**src/rtl/dram_ctrl_pkg.sv**
```systemverilog
// Shared definitions for the Mackerel 68000 DRAM controller.
//   - controller state encoding
//   - default timing parameters (refresh interval, precharge, refresh RAS width)
//   - row/column bit positions within the CPU word address ADDR_IN[23:1]
package dram_ctrl_pkg;

  typedef enum logic [2:0] {
    ST_IDLE    = 3'd0,
    ST_A_RAS   = 3'd1,
    ST_A_COL   = 3'd2,
    ST_A_CAS   = 3'd3,
    ST_REF_CAS = 3'd4,
    ST_REF_RAS = 3'd5,
    ST_PRE     = 3'd6
  } state_t;

  // 15.6 us between refreshes at 50 MHz
  localparam int DEF_REFRESH_INTERVAL = 780;
  localparam int DEF_T_RP             = 2;
  localparam int DEF_T_RAS_REF        = 3;

  localparam int DRAM_ADDR_W = 11;

  // Row and column slices of the CPU word address (bit 23 is not decoded)
  localparam int ROW_MSB = 22;
  localparam int ROW_LSB = 12;
  localparam int COL_MSB = 11;
  localparam int COL_LSB = 1;

endpackage

```
**src/rtl/dram_refresh_timer.sv**
```systemverilog
// Periodic refresh request generator.
//   clk    : system clock
//   rst    : synchronous reset, active-high
//   clear  : refresh is starting this edge; drops the pending request
//   due    : a refresh is owed (pending, or the interval expires this edge)
// The counter runs freely from 0 and wraps after REFRESH_INTERVAL clocks,
// latching a pending request on each wrap.
module dram_refresh_timer
  import dram_ctrl_pkg::*;
#(
  parameter int REFRESH_INTERVAL = DEF_REFRESH_INTERVAL
) (
  input  logic clk,
  input  logic rst,
  input  logic clear,
  output logic due
);

  localparam int CW = $clog2(REFRESH_INTERVAL + 1);

  logic [CW-1:0] count_q;
  logic          pending_q;
  logic          wrap;

  assign wrap = (count_q == CW'(REFRESH_INTERVAL - 1));

  // Including the wrap edge lets a refresh beat an access request that is
  // sampled on the very edge the interval expires.
  assign due = pending_q | wrap;

  always_ff @(posedge clk) begin
    if (rst) begin
      count_q   <= '0;
      pending_q <= 1'b0;
    end else begin
      count_q <= wrap ? '0 : count_q + CW'(1);
      if (clear) begin
        pending_q <= 1'b0;
      end else if (wrap) begin
        pending_q <= 1'b1;
      end
    end
  end

endmodule

```
**src/rtl/dram_ctrl.sv**
```systemverilog
// Asynchronous DRAM controller: 68000 bus cycles to RAS/CAS sequencing with
// a multiplexed 11-bit row/column address, DTACK generation and periodic
// CAS-before-RAS refresh. All strobes are active-low.
//   CLK_ALT    : system clock, rising edge
//   RST        : synchronous reset, active-high
//   CS, AS     : DRAM chip select, 68000 address strobe
//   LDS, UDS   : lower / upper data strobes (byte lanes D7:0 / D15:8)
//   RW         : read/write, routed to the DRAM externally; no logic here
//   ADDR_IN    : CPU word address bits 23:1
//   ADDR_OUT   : multiplexed DRAM address (row, then column)
//   RASA       : row address strobe
//   CASA0/1    : column strobes for the lower / upper byte lane
//   DTACK_DRAM : data acknowledge to the CPU
module dram_ctrl
  import dram_ctrl_pkg::*;
#(
  parameter int REFRESH_INTERVAL = DEF_REFRESH_INTERVAL,
  parameter int T_RP             = DEF_T_RP,
  parameter int T_RAS_REF        = DEF_T_RAS_REF
) (
  input  logic                   CLK_ALT,
  input  logic                   RST,
  input  logic                   CS,
  input  logic                   AS,
  input  logic                   LDS,
  input  logic                   UDS,
  input  logic                   RW,
  input  logic [23:1]            ADDR_IN,
  output logic [DRAM_ADDR_W-1:0] ADDR_OUT,
  output logic                   RASA,
  output logic                   CASA0,
  output logic                   CASA1,
  output logic                   DTACK_DRAM
);

  localparam int CNT_W = 8;

  state_t           state_q, state_d;
  logic [CNT_W-1:0] cnt_q, cnt_d;

  logic                   ref_due;
  logic                   ref_clear;
  logic                   req;
  logic [DRAM_ADDR_W-1:0] row, col;
  logic [DRAM_ADDR_W-1:0] addr_d;
  logic                   rasa_d, casa0_d, casa1_d, dtack_d;

  logic unused_bits;
  assign unused_bits = ^{RW, ADDR_IN[23]};

  assign row = ADDR_IN[ROW_MSB:ROW_LSB];
  assign col = ADDR_IN[COL_MSB:COL_LSB];

  // Waiting for a data strobe as well as AS delays write cycles until the
  // strobes arrive, one clock after AS.
  assign req = ~CS & ~AS & (~LDS | ~UDS);

  dram_refresh_timer #(
    .REFRESH_INTERVAL(REFRESH_INTERVAL)
  ) u_refresh_timer (
    .clk  (CLK_ALT),
    .rst  (RST),
    .clear(ref_clear),
    .due  (ref_due)
  );

  always_comb begin
    state_d   = state_q;
    cnt_d     = cnt_q;
    ref_clear = 1'b0;

    case (state_q)
      ST_IDLE: begin
        if (ref_due) begin
          state_d   = ST_REF_CAS;
          ref_clear = 1'b1;
        end else if (req) begin
          state_d = ST_A_RAS;
        end
      end
      ST_A_RAS: state_d = ST_A_COL;
      ST_A_COL: state_d = ST_A_CAS;
      ST_A_CAS: begin
        if (AS) begin
          state_d = ST_PRE;
          cnt_d   = '0;
        end
      end
      ST_REF_CAS: begin
        state_d = ST_REF_RAS;
        cnt_d   = '0;
      end
      ST_REF_RAS: begin
        if (cnt_q == CNT_W'(T_RAS_REF - 1)) begin
          state_d = ST_PRE;
          cnt_d   = '0;
        end else begin
          cnt_d = cnt_q + CNT_W'(1);
        end
      end
      ST_PRE: begin
        if (cnt_q == CNT_W'(T_RP - 1)) begin
          state_d = ST_IDLE;
        end else begin
          cnt_d = cnt_q + CNT_W'(1);
        end
      end
      default: state_d = ST_IDLE;
    endcase

    // Outputs are registered, so they are decoded from the state being
    // entered: RASA falls on the same edge that accepts the request.
    rasa_d  = 1'b1;
    casa0_d = 1'b1;
    casa1_d = 1'b1;
    dtack_d = 1'b1;
    addr_d  = row;

    case (state_d)
      ST_A_RAS: rasa_d = 1'b0;
      ST_A_COL: begin
        rasa_d = 1'b0;
        addr_d = col;
      end
      ST_A_CAS: begin
        rasa_d  = 1'b0;
        addr_d  = col;
        dtack_d = 1'b0;
        // Byte lanes are captured on entry and held for the whole access
        casa0_d = (state_q == ST_A_CAS) ? CASA0 : LDS;
        casa1_d = (state_q == ST_A_CAS) ? CASA1 : UDS;
      end
      ST_REF_CAS: begin
        casa0_d = 1'b0;
        casa1_d = 1'b0;
      end
      ST_REF_RAS: begin
        rasa_d  = 1'b0;
        casa0_d = 1'b0;
        casa1_d = 1'b0;
      end
      default: ;
    endcase
  end

  always_ff @(posedge CLK_ALT) begin
    if (RST) begin
      state_q    <= ST_IDLE;
      cnt_q      <= '0;
      ADDR_OUT   <= '0;
      RASA       <= 1'b1;
      CASA0      <= 1'b1;
      CASA1      <= 1'b1;
      DTACK_DRAM <= 1'b1;
    end else begin
      state_q    <= state_d;
      cnt_q      <= cnt_d;
      ADDR_OUT   <= addr_d;
      RASA       <= rasa_d;
      CASA0      <= casa0_d;
      CASA1      <= casa1_d;
      DTACK_DRAM <= dtack_d;
    end
  end

endmodule

```
**config.mk**
```make
export PLATFORM = ihp-sg13g2
export DESIGN_NAME = dram_ctrl
export DESIGN_NICKNAME = d
export VERILOG_FILES = /design/src/rtl/dram_ctrl_pkg.sv /design/src/rtl/dram_refresh_timer.sv /design/src/rtl/dram_ctrl.sv
export SDC_FILE = /design/constraint.sdc
export NUM_CORES = 1
export LEC_CHECK = 0
export BUFFER_PORTS_ARGS = -buffer_cell sg13g2_buf_2
export CORE_UTILIZATION = 50
export CTS_BUF_LIST = sg13g2_buf_8
export CTS_CLUSTER_DIAMETER = 30
export CTS_CLUSTER_SIZE = 7
export DETAILED_ROUTE_END_ITERATION = 12
export PLACE_DENSITY_LB_ADDON = 0.3
export SLEW_MARGIN = 20
export SYNTH_ARGS = -nofsm -noshare
export SYNTH_HDL_FRONTEND = slang
export SYNTH_SLANG_ARGS = --single-unit
```
**constraint.sdc**
```tcl
create_clock -name CLK_ALT -period 1.15 [get_ports CLK_ALT]
set_clock_uncertainty 0.2 [all_clocks]
set_input_delay 0.115 -clock CLK_ALT [delete_from_list [all_inputs] [get_ports CLK_ALT]]
set_output_delay 0.115 -clock CLK_ALT [all_outputs]
set_load 0.05 [all_outputs]
```
==> results of run 1 <==
[cell usage after synthesis]
cell type	number
buf_4	2
nand2_1	34
buf_1	3
nand4_1	2
a21o_1	4
nand3b_1	1
xor2_1	5
a221oi_1	1
nor2_1	23
and3_1	6
inv_1	4
a21oi_2	3
and4_2	1
tiehi	1
nor3_2	1
dfrbpq_1	37
buf_2	2
nand2b_1	5
nor2b_1	10
a21oi_1	22
xnor2_1	4
and2_1	6
o21ai_1	15
nor4_1	1
nand3_1	3
nor4_2	1
and4_1	6
nor2b_2	1
nor3_1	4
[per-layer routing]
metal   track usage  vias up
Metal4      0.00446        2
Metal2        0.269     1043
Metal3        0.121      165
Metal5            0        -
Metal1            -     1045
[registers in the layout (all words and copies together) (netlist names)]
register / flops
ADDR_OUT: 11
CASA0: 1
CASA1: 1
DTACK_DRAM: 1
RASA: 1
cnt_q: 8
state_q: 3
u_refresh_timer.count_q: 10
u_refresh_timer.pending_q: 1
[report_power, final]
| part | switching [mW] | total, mW | internal [mW] |
|---|---|---|---|
| Sequential | 0.0893 | 2.14 | 2.05 |
| Clock | 0.386 | 0.979 | 0.593 |
| Combinational | 0.945 | 1.53 | 0.586 |
[worst max-delay path by stage]
stage | startpoint | end | depth (start not counted)
2_1_floorplan | cnt_q[2] | cnt_q[1] | 6
3_3_place_gp | cnt_q[7] | cnt_q[2] | 6
3_5_place_dp | cnt_q[7] | cnt_q[3] | 6
4_1_cts | cnt_q[7] | cnt_q[3] | 6
5_1_grt | cnt_q[2] | cnt_q[3] | 6
6_report | cnt_q[2] | cnt_q[3] | 6
[tightest hold or removal path, cell delays in order]
cell	delay [ns]
buf_2	0.07
nand2b_1	0.04
o21ai_1	0.05
a21o_1	0.12
[cell usage in the layout (no fill, tap or decap), types with 3 or more instances in the layout]
master	synthesis	layout
buf_2	2	53
buf_1	3	51
tiehi	1	37
dfrbpq_1	37	32
nand2_1	34	31
dlygate4sd3_1	0	23
nor2_1	23	21
a21oi_1	22	20
o21ai_1	15	15
inv_1	4	10
buf_8	0	10
nor2b_1	10	9
and3_1	6	6
and4_1	6	6
xor2_1	5	5
and2_1	6	5
nand2b_1	5	5
a21oi_2	3	5
dfrbpq_2	0	5
nor3_1	4	4
xnor2_1	4	4
nand2_2	0	3
nand3_1	3	3
a21o_1	4	3
[stage by stage]
| step | hold WS (ns) | setup TNS (ns) |
|---|---|---|
| 4_1_cts | 0.0265 | -2.37 |
| 6_report | 0.0529 | -4.02 |
| 2_1_floorplan | 0.00954 | -0.695 |
| 5_1_grt | 0.0404 | -6.24 |
| 3_3_place_gp | 0.0716 | -1.35 |
| 3_5_place_dp | 0.0681 | -2.43 |
[layout make-up]
cell class              count  area, µm²  area share
tie cells                  37        269      0.0517
clock inverters             7       38.1     0.00733
clock buffers               9        212      0.0409
flip-flops and latches     37       1820       0.351
repair buffers            129       1260       0.243
multi-input cells         159       1570       0.301
inverters                   4       23.6     0.00454
[repair_timing]
| action | 4_1_cts | 5_1_grt |
|---|---|---|
| cloned | 0 | 0 |
| resized for setup | 10 | 13 |
| pin swaps | 9 | 5 |
| hold buffers | 23 | 0 |
| endpoints found under the setup margin | 30 | 36 |
| setup buffers | 2 | 2 |
| hold endpoints to repair | 11 | 0 |
[cell families (layout without fill, tap and decap cells)]
group                  after synthesis  count (layout)
AND/OR/NAND/NOR                    105             105
AO/OA/AOI/OAI                       45              45
flip-flops                          37              37
buffers and inverters               11             149
XOR/XNOR                             9               9
other                                1              37
==> run metrics, run 1 <==
growth of design area from synthesis to finish=51.5%; Final Critical Period=1.37 ns; Core Area=0.00652 mm²; post-route ant nets=0; Routability Congestion=between 0.4 and 0.5; clk slew on worst S/H paths=approximately 0.03 ns; cell area after synthesis=approximately 0.0034 mm²; fin cells=approximately 380; grt total ovfl=0; Max-slew headroom=0.924; DRT Wirelength=between 9 and 10 mm; failing checks=setup timing; highest routed layer=Metal5; IR drop worst, VDD=between 10,000 and 15,000 µV; final hold viol count=0; max-fanout violation count=0; Die H=approximately 120 µm; number of I/O port buffers=42; yosys warns=1; Compound-Gate Fraction of Synth Area=0.130; Ports=45; area share of the largest cell type after synthesis=0.529; DR iter-0 viols=167; # setup viols final=27; proportion of layout cells with a drive suffix above 1=0.230; syn avg cell area=roughly 16 µm²; largest family of logic cells by synthesized area=simple AND/OR/NAND/NOR gates; Metal3 WL=3.54 mm; Die Width=between 100 and 150 µm; max capacitance violation total=0; Slew @ Worst Pin=around 0.19 ns; top cell type by total area after synthesis=dfrbpq_1; buffer and inverter count on the worst path=1; HP Class=in2reg; leakage power=approximately 130 nW; area of the die=0.0139 mm²; final worst slack=-0.222 ns; cell count after placement=340; FF-to-FF Start=cnt_q[2]; register area share after synthesis=0.529; Clock Path Buffers=2; CP Max Fanout=6; htree depth=3; Site Rows=21; Root Driver=buf_8; largest cells by area after synthesis=dfrbpq_1 53%, nand2_1 7.2%, a21oi_1 5.8%, nor2_1 4.9%, o21ai_1 4.0%; Overall Power=4.65 mW; pre-CTS setup slack=-0.190 ns; nets=roughly 410; FF+latch count, synth=37; Starting Density=0.526; pin count of the biggest net entering global routing=9; R2R Path End=cnt_q[3]; crit path DAT=~1.2 ns; Skew-Pair Late Insertion Delay=approximately 0.17 ns; fin util=0.797; post-DR wirelength/cell=25.3 µm; crit end category=flip-flop; post-synthesis cell type count=29; Vias/cell=about 5.9; Post-DP Area=0.00448 mm²; pwr dens=roughly 900 mW/mm²; critical path class=reg2reg; DR vias=between 2,000 and 2,500; Metal2 WL=about 5.0 mm; xor and xnor area share after synthesis=0.0381; Fmax=729 MHz; CP startpoint kind=flip-flop; CP Cell Sequence=nor4_2, nand3_1, a221oi_1, buf_2, o21ai_1, a21oi_2; min-delay src=UDS; first-pass GRT wire length=14.3 mm; initial antenna violation count=0; vias in the first global route=around 2,100; Worst path max stage delay=0.20 ns; # diodes=0; Final Max Slew Viols=0; WHS Path Cells=4; critical path's top delay family=compound AO/OA/AOI/OAI gates; Slowest cell on crit path=a221oi_1; fin area=approximately 0.0052 mm²; DRT Pass-1 Iters=4; post-synthesis simple-gate area fraction=0.275; Reg2Reg Depth=6; WL Metal4=1.15 mm; Mapped Cells=about 210; post-synthesis mux area share=0; CTS tree=done; status=finished with violations; Well Taps=0; CP Data Required Time=1.00 ns; DRC Markers=0; dpl hpwl=between 5 and 6 mm; unrepaired setup endpoints after global routing=yes; period utilization=1.19; # fillers=235; clk sinks=37; clock buffer count from CTS=9; R2R setup slack=-0.22 ns; Hold EP=CASA1; total track usage=0.0936
No activity file was read; power rests on OpenSTA's default activity.
==> run 2, diff against run 1 <==
--- a/config.mk
+++ b/config.mk
@@ -6,7 +6,9 @@
 export NUM_CORES = 1
 export LEC_CHECK = 0
 export BUFFER_PORTS_ARGS = -buffer_cell sg13g2_buf_2
-export CORE_UTILIZATION = 50
+export CELL_PAD_IN_SITES_DETAIL_PLACEMENT = 1
+export CELL_PAD_IN_SITES_GLOBAL_PLACEMENT = 1
+export CORE_UTILIZATION = 40
 export CTS_BUF_LIST = sg13g2_buf_8
 export CTS_CLUSTER_DIAMETER = 30
 export CTS_CLUSTER_SIZE = 7
==> run metrics, run 2 (synthesized netlist as in run 1, its figures left out) <==
max capacitance violation total=0; leakage power=between 150 and 200 nW; final hold viol count=0; Worst Setup SP=cnt_q[2]; HP Class=in2reg; Die H=~130 µm; htree depth=3; status=finished with violations; crit end category=flip-flop; Largest regs=ADDR_OUT x11, u_refresh_timer.count_q x10, cnt_q x8; grt total ovfl=0; fin util=0.617; pin count of the biggest net entering global routing=9; setup TNS=-2.51 ns; max reg flops=11; number of I/O port buffers=42; Final Critical Period=about 1.3 ns; dpl hpwl=around 5.6 mm; commonest non-fill, non-tap cells in the layout=51 x buf_2, 44 x buf_1, 37 x tiehi; fin area=between 0.005 and 0.006 mm²; Ports=45; FF-to-FF Start=cnt_q[2]; area of the die=0.0163 mm²; clk slew on worst S/H paths=0.03 ns; Metal3 usage=0.102; period utilization=1.14; CP Cell Sequence=nor4_2, nand3_1, a221oi_1, buf_2, o21ai_1, a21oi_2; GR Layer Usage Metal4=0.00294; Vias/cell=~5.5; Final Max Slew Viols=0; total track usage=0.0774; Post-DP Area=0.00443 mm²; # diodes=0; growth of design area from synthesis to finish=50.4%; vias in the first global route=around 2,000; DR iter-0 viols=between 100 and 150; DRC Markers=0; Site Rows=24; area of the multi-input gates=~0.0016 mm²; # setup viols final=27; # fillers=between 500 and 600; first-pass GRT wire length=13.7 mm; register area=0.00182 mm²; CP Data Required Time=0.99 ns; cell count after placement=332; post-DR wirelength/cell=26.6 µm; min-delay src=UDS; critical path class=reg2reg; global-route track usage on Metal2=0.220; fin cells=~370; post-route ant nets=0; Well Taps=0; CTS tree=done; DR vias=2,034; Most flops, register=ADDR_OUT; Max-slew headroom=0.909; Clock Path Buffers=2; initial antenna violation count=0; Slowest cell on crit path=a221oi_1; max-fanout violation count=0; Routability Congestion=0.436; clk sinks=37; nets=roughly 400; Core Area=between 0.008 and 0.009 mm²; DRT Wirelength=9.92 mm; Overall Power=roughly 4.7 mW; pwr dens=910 mW/mm²; IR drop worst, VDD=between 6000 and 7000 µV; Most Crowded Layer GR=Metal2; Worst path max stage delay=0.19 ns; proportion of layout cells with a drive suffix above 1=0.236; failing checks=setup timing; Fmax=approximately 770 MHz; Starting Density=0.410; commonest non-fill, non-tap cell in the layout=buf_2; Skew-Pair Late Insertion Delay=between 0.15 and 0.2 ns; unrepaired setup endpoints after global routing=yes; Slew @ Worst Pin=around 0.23 ns; CP Max Fanout=6; DRT Pass-1 Iters=5; final worst slack=-0.156 ns; Die Width=128 µm; CP startpoint kind=flip-flop; Root Driver=buf_8; crit path DAT=between 1 and 1.5 ns; clock buffer count from CTS=9
-- run 2: cell count changes in the layout (fill, tap and decap cells not counted), sizes merged --
cell	before	now
buf	115	107
inv	11	10
-- run 2: metal layers --
metal   share of wire  up-vias  wire [µm]
Metal1              -     1024          -
Metal3           0.38       42       3720
Metal5        0.00030        -          3
Metal4          0.030        2        299
Metal2           0.59      966       5890
-- run 2: per-stage QoR --
step	hold WS [ns]	worst slack [ns]
floorplan	0.00954	-0.0943
global placement	0.0597	-0.0743
detailed placement	0.0675	-0.172
CTS	0.0383	-0.175
global route	0.0418	-0.260
finish	0.0375	-0.156
-- run 2: worst max-delay path: cells and delay by family, from the launching register on --
kind / cells / cell delay (ns)
AOI/OAI and AO/OA: 3 / 0.35
buffers and inverters: 1 / 0.16
and+or+nand+nor: 2 / 0.28
DFF: 1 / 0.18
-- run 2: path summary, 6_finish.rpt --
path,to,slack [ns],cells after the start
max reg2reg,cnt_q[2],-0.16,6
min,CASA1,0.04,4
min reg2reg,u_refresh_timer.count_q[0],0.10,1
max,cnt_q[2],-0.16,6
-- run 2: area by class of cell --
| class | count | area share |
|---|---|---|
| multi-input cells | 159 | 0.307 |
| flip-flops and latches | 37 | 0.353 |
| clock buffers | 9 | 0.0412 |
| repair buffers | 121 | 0.236 |
| tie cells | 37 | 0.0521 |
| inverters | 4 | 0.00422 |
| clock inverters | 6 | 0.00633 |
-- run 2: repair_timing --
action / 4_1_cts / 5_1_grt
gates resized for setup: 12 / 8
hold endpoints to repair: 11 / 0
pin swaps: 9 / 3
setup endpoints to repair: 27 / 30
hold buffers: 23 / 0
setup buffers: 3 / 2
-- run 2: power by group --
| part | switching, mW | internal [mW] |
|---|---|---|
| sequential | 0.0995 | 2.05 |
| combinational | 0.943 | 0.602 |
| clock | 0.410 | 0.591 |
==> run 3, diff against run 2 <==
--- a/config.mk
+++ b/config.mk
@@ -13,6 +13,7 @@
 export CTS_CLUSTER_DIAMETER = 30
 export CTS_CLUSTER_SIZE = 7
 export DETAILED_ROUTE_END_ITERATION = 12
+export HOLD_SLACK_MARGIN = 0.05
 export PLACE_DENSITY_LB_ADDON = 0.3
 export SLEW_MARGIN = 20
 export SYNTH_ARGS = -nofsm -noshare
==> run metrics, run 3 (synthesized netlist as in run 1, its figures left out) <==
status=finished with violations; failing checks=setup timing; Final Critical Period=between 1 and 1.5 ns; Fmax=roughly 730 MHz; Flop pwr share=0.446; Overall Power=just under 5 mW; crit end category=flip-flop; Die H=roughly 130 µm; Well Taps=0; Skew-Pair Late Insertion Delay=roughly 0.17 ns; Die Width=approximately 130 µm; first-pass GRT wire length=around 14 mm; pin count of the biggest net entering global routing=9; critical path class=reg2reg; crit path DAT=around 1.2 ns; # diodes=0; number of I/O port buffers=between 40 and 50; DRT Pass-1 Iters=4; Metal3 WL=~4.1 mm; commonest non-fill, non-tap cell in the layout=buf_2; Routability Congestion=around 0.44; period utilization=1.19; clk sinks=37; WL Metal4=482 µm; Starting Density=0.410; final hold viol count=0; Root Driver=buf_8; clock buffer count from CTS=9; internal power=3.31 mW; initial antenna violation count=0; post-route ant nets=0; DRC Markers=0; max-fanout violation count=0; Most flops, register=ADDR_OUT; pwr dens=between 900 and 1000 mW/mm²; CP Data Required Time=1.00 ns; growth of design area from synthesis to finish=55.0%; IR drop worst, VDD=5660 µV; clk slew on worst S/H paths=~0.030 ns; net load switching power=1.52 mW; total track usage=0.0791; Vias/cell=5.78; vias in the first global route=around 2,100; final worst slack=-0.215 ns; Final Max Slew Viols=0; area of the die=approximately 0.016 mm²; clock power share=0.207; fin util=0.636; Core Area=0.00836 mm²; Slew @ Worst Pin=between 0.2 and 0.25 ns; DRT Wirelength=approximately 11 mm; CP Max Fanout=4; HP Class=reg2reg; proportion of layout cells with a drive suffix above 1=0.283; htree depth=3; Net Sw Frac=0.314; CP startpoint kind=flip-flop; dpl hpwl=~5.6 mm; Ports=between 40 and 50; nets=404; leakage power=183 nW; Largest regs=ADDR_OUT x11, u_refresh_timer.count_q x10, cnt_q x8; unrepaired setup endpoints after global routing=yes; grt total ovfl=0; post-DR wirelength/cell=~30 µm; Site Rows=24; CTS tree=done; commonest non-fill, non-tap cells in the layout=53 x buf_2, 42 x buf_1, 37 x tiehi; Clock Path Buffers=2; Metal2 WL=roughly 6.6 mm; DR iter-0 viols=170; Max-slew headroom=0.912; DR vias=around 2,200; max capacitance violation total=0; # setup viols final=26; max reg flops=11; Gate power share=0.347
run 3: cell count changes in the layout (fill, tap and decap cells not counted), moves of 2 or more:
cell | previous run | this run
nand2_1 | 31 | 24
nand2_2 | 3 | 10
a21oi_1 | 18 | 12
a21oi_2 | 7 | 13
dlygate4sd3_1 | 23 | 26
buf_1 | 44 | 42
buf_2 | 51 | 53
buf_8 | 11 | 13
run 3: worst max-delay path: stages (launching register included):
cell and delay (ns):
dfrbpq_1 0.19, nor3_1 0.15, nand4_1 0.14, buf_4 0.12, a21oi_1 0.16, o21ai_1 0.15
a21o_1 0.14
run 3: final timing paths:
kind	endpoint	slack [ns]	startpoint	cells after the start
hold reg to reg	u_refresh_timer.count_q[0]	0.11	u_refresh_timer.count_q[0]	1
hold / removal	u_refresh_timer.count_q[0]	0.11	u_refresh_timer.count_q[0]	1
setup / recovery	CASA1	-0.22	u_refresh_timer.count_q[4]	6
setup reg to reg	CASA1	-0.22	u_refresh_timer.count_q[4]	6
run 3: cell type report:
class / instances / area, µm²
fill: 561 / 3040
sequential: 37 / 1820
clock inverter: 6 / 32.7
multi-input combinational: 159 / 1640
inverter: 4 / 21.8
tie: 37 / 269
timing repair buffer: 126 / 1320
clock buffer: 9 / 212
run 3: timing repair:
action	CTS	global route
hold buffers	26	0
endpoints found under the setup margin	27	32
pin swaps	9	8
endpoints found under the hold margin	13	0
setup buffers	3	5
resized for setup	12	30
run 3: power by group through the flow:
stage / Sequential (mW) / Clock, mW / Combinational (mW)
2_1_floorplan: 2.43 / 0 / 0.519
3_3_place_gp: 2.13 / 0 / 1.28
3_5_place_dp: 2.14 / 0 / 1.31
4_1_cts: 2.13 / 0.977 / 1.40
5_1_grt: 2.17 / 1.06 / 1.79
6_report: 2.15 / 1.00 / 1.68
run 3: stage by stage:
| step | TNS, ns | cells | hold slack, ns | area (µm²) | setup slack [ns] |
|---|---|---|---|---|---|
| floorplan | -0.695 | 244 | 0.00954 | 3690 | -0.0943 |
| global placement | -1.35 | 332 | 0.0597 | 4430 | -0.0743 |
| detailed placement | -2.36 | 332 | 0.0675 | 4430 | -0.172 |
| CTS | -1.90 | 376 | 0.0598 | 5170 | -0.175 |
| global route | -4.75 | 378 | 0.119 | 5320 | -0.298 |
| finish | -2.58 | 378 | 0.111 | 5320 | -0.215 |
run 3: per-layer routing:
| layer | global-route usage | up-vias | part of all wire |
|---|---|---|---|
| Metal2 | 0.225 | 1046 | 0.59 |
| Metal4 | 0 | 0 | 0.043 |
| Metal3 | 0.106 | 94 | 0.37 |
| Metal1 | - | 1043 | - |
| Metal5 | 0 | - | 0 |
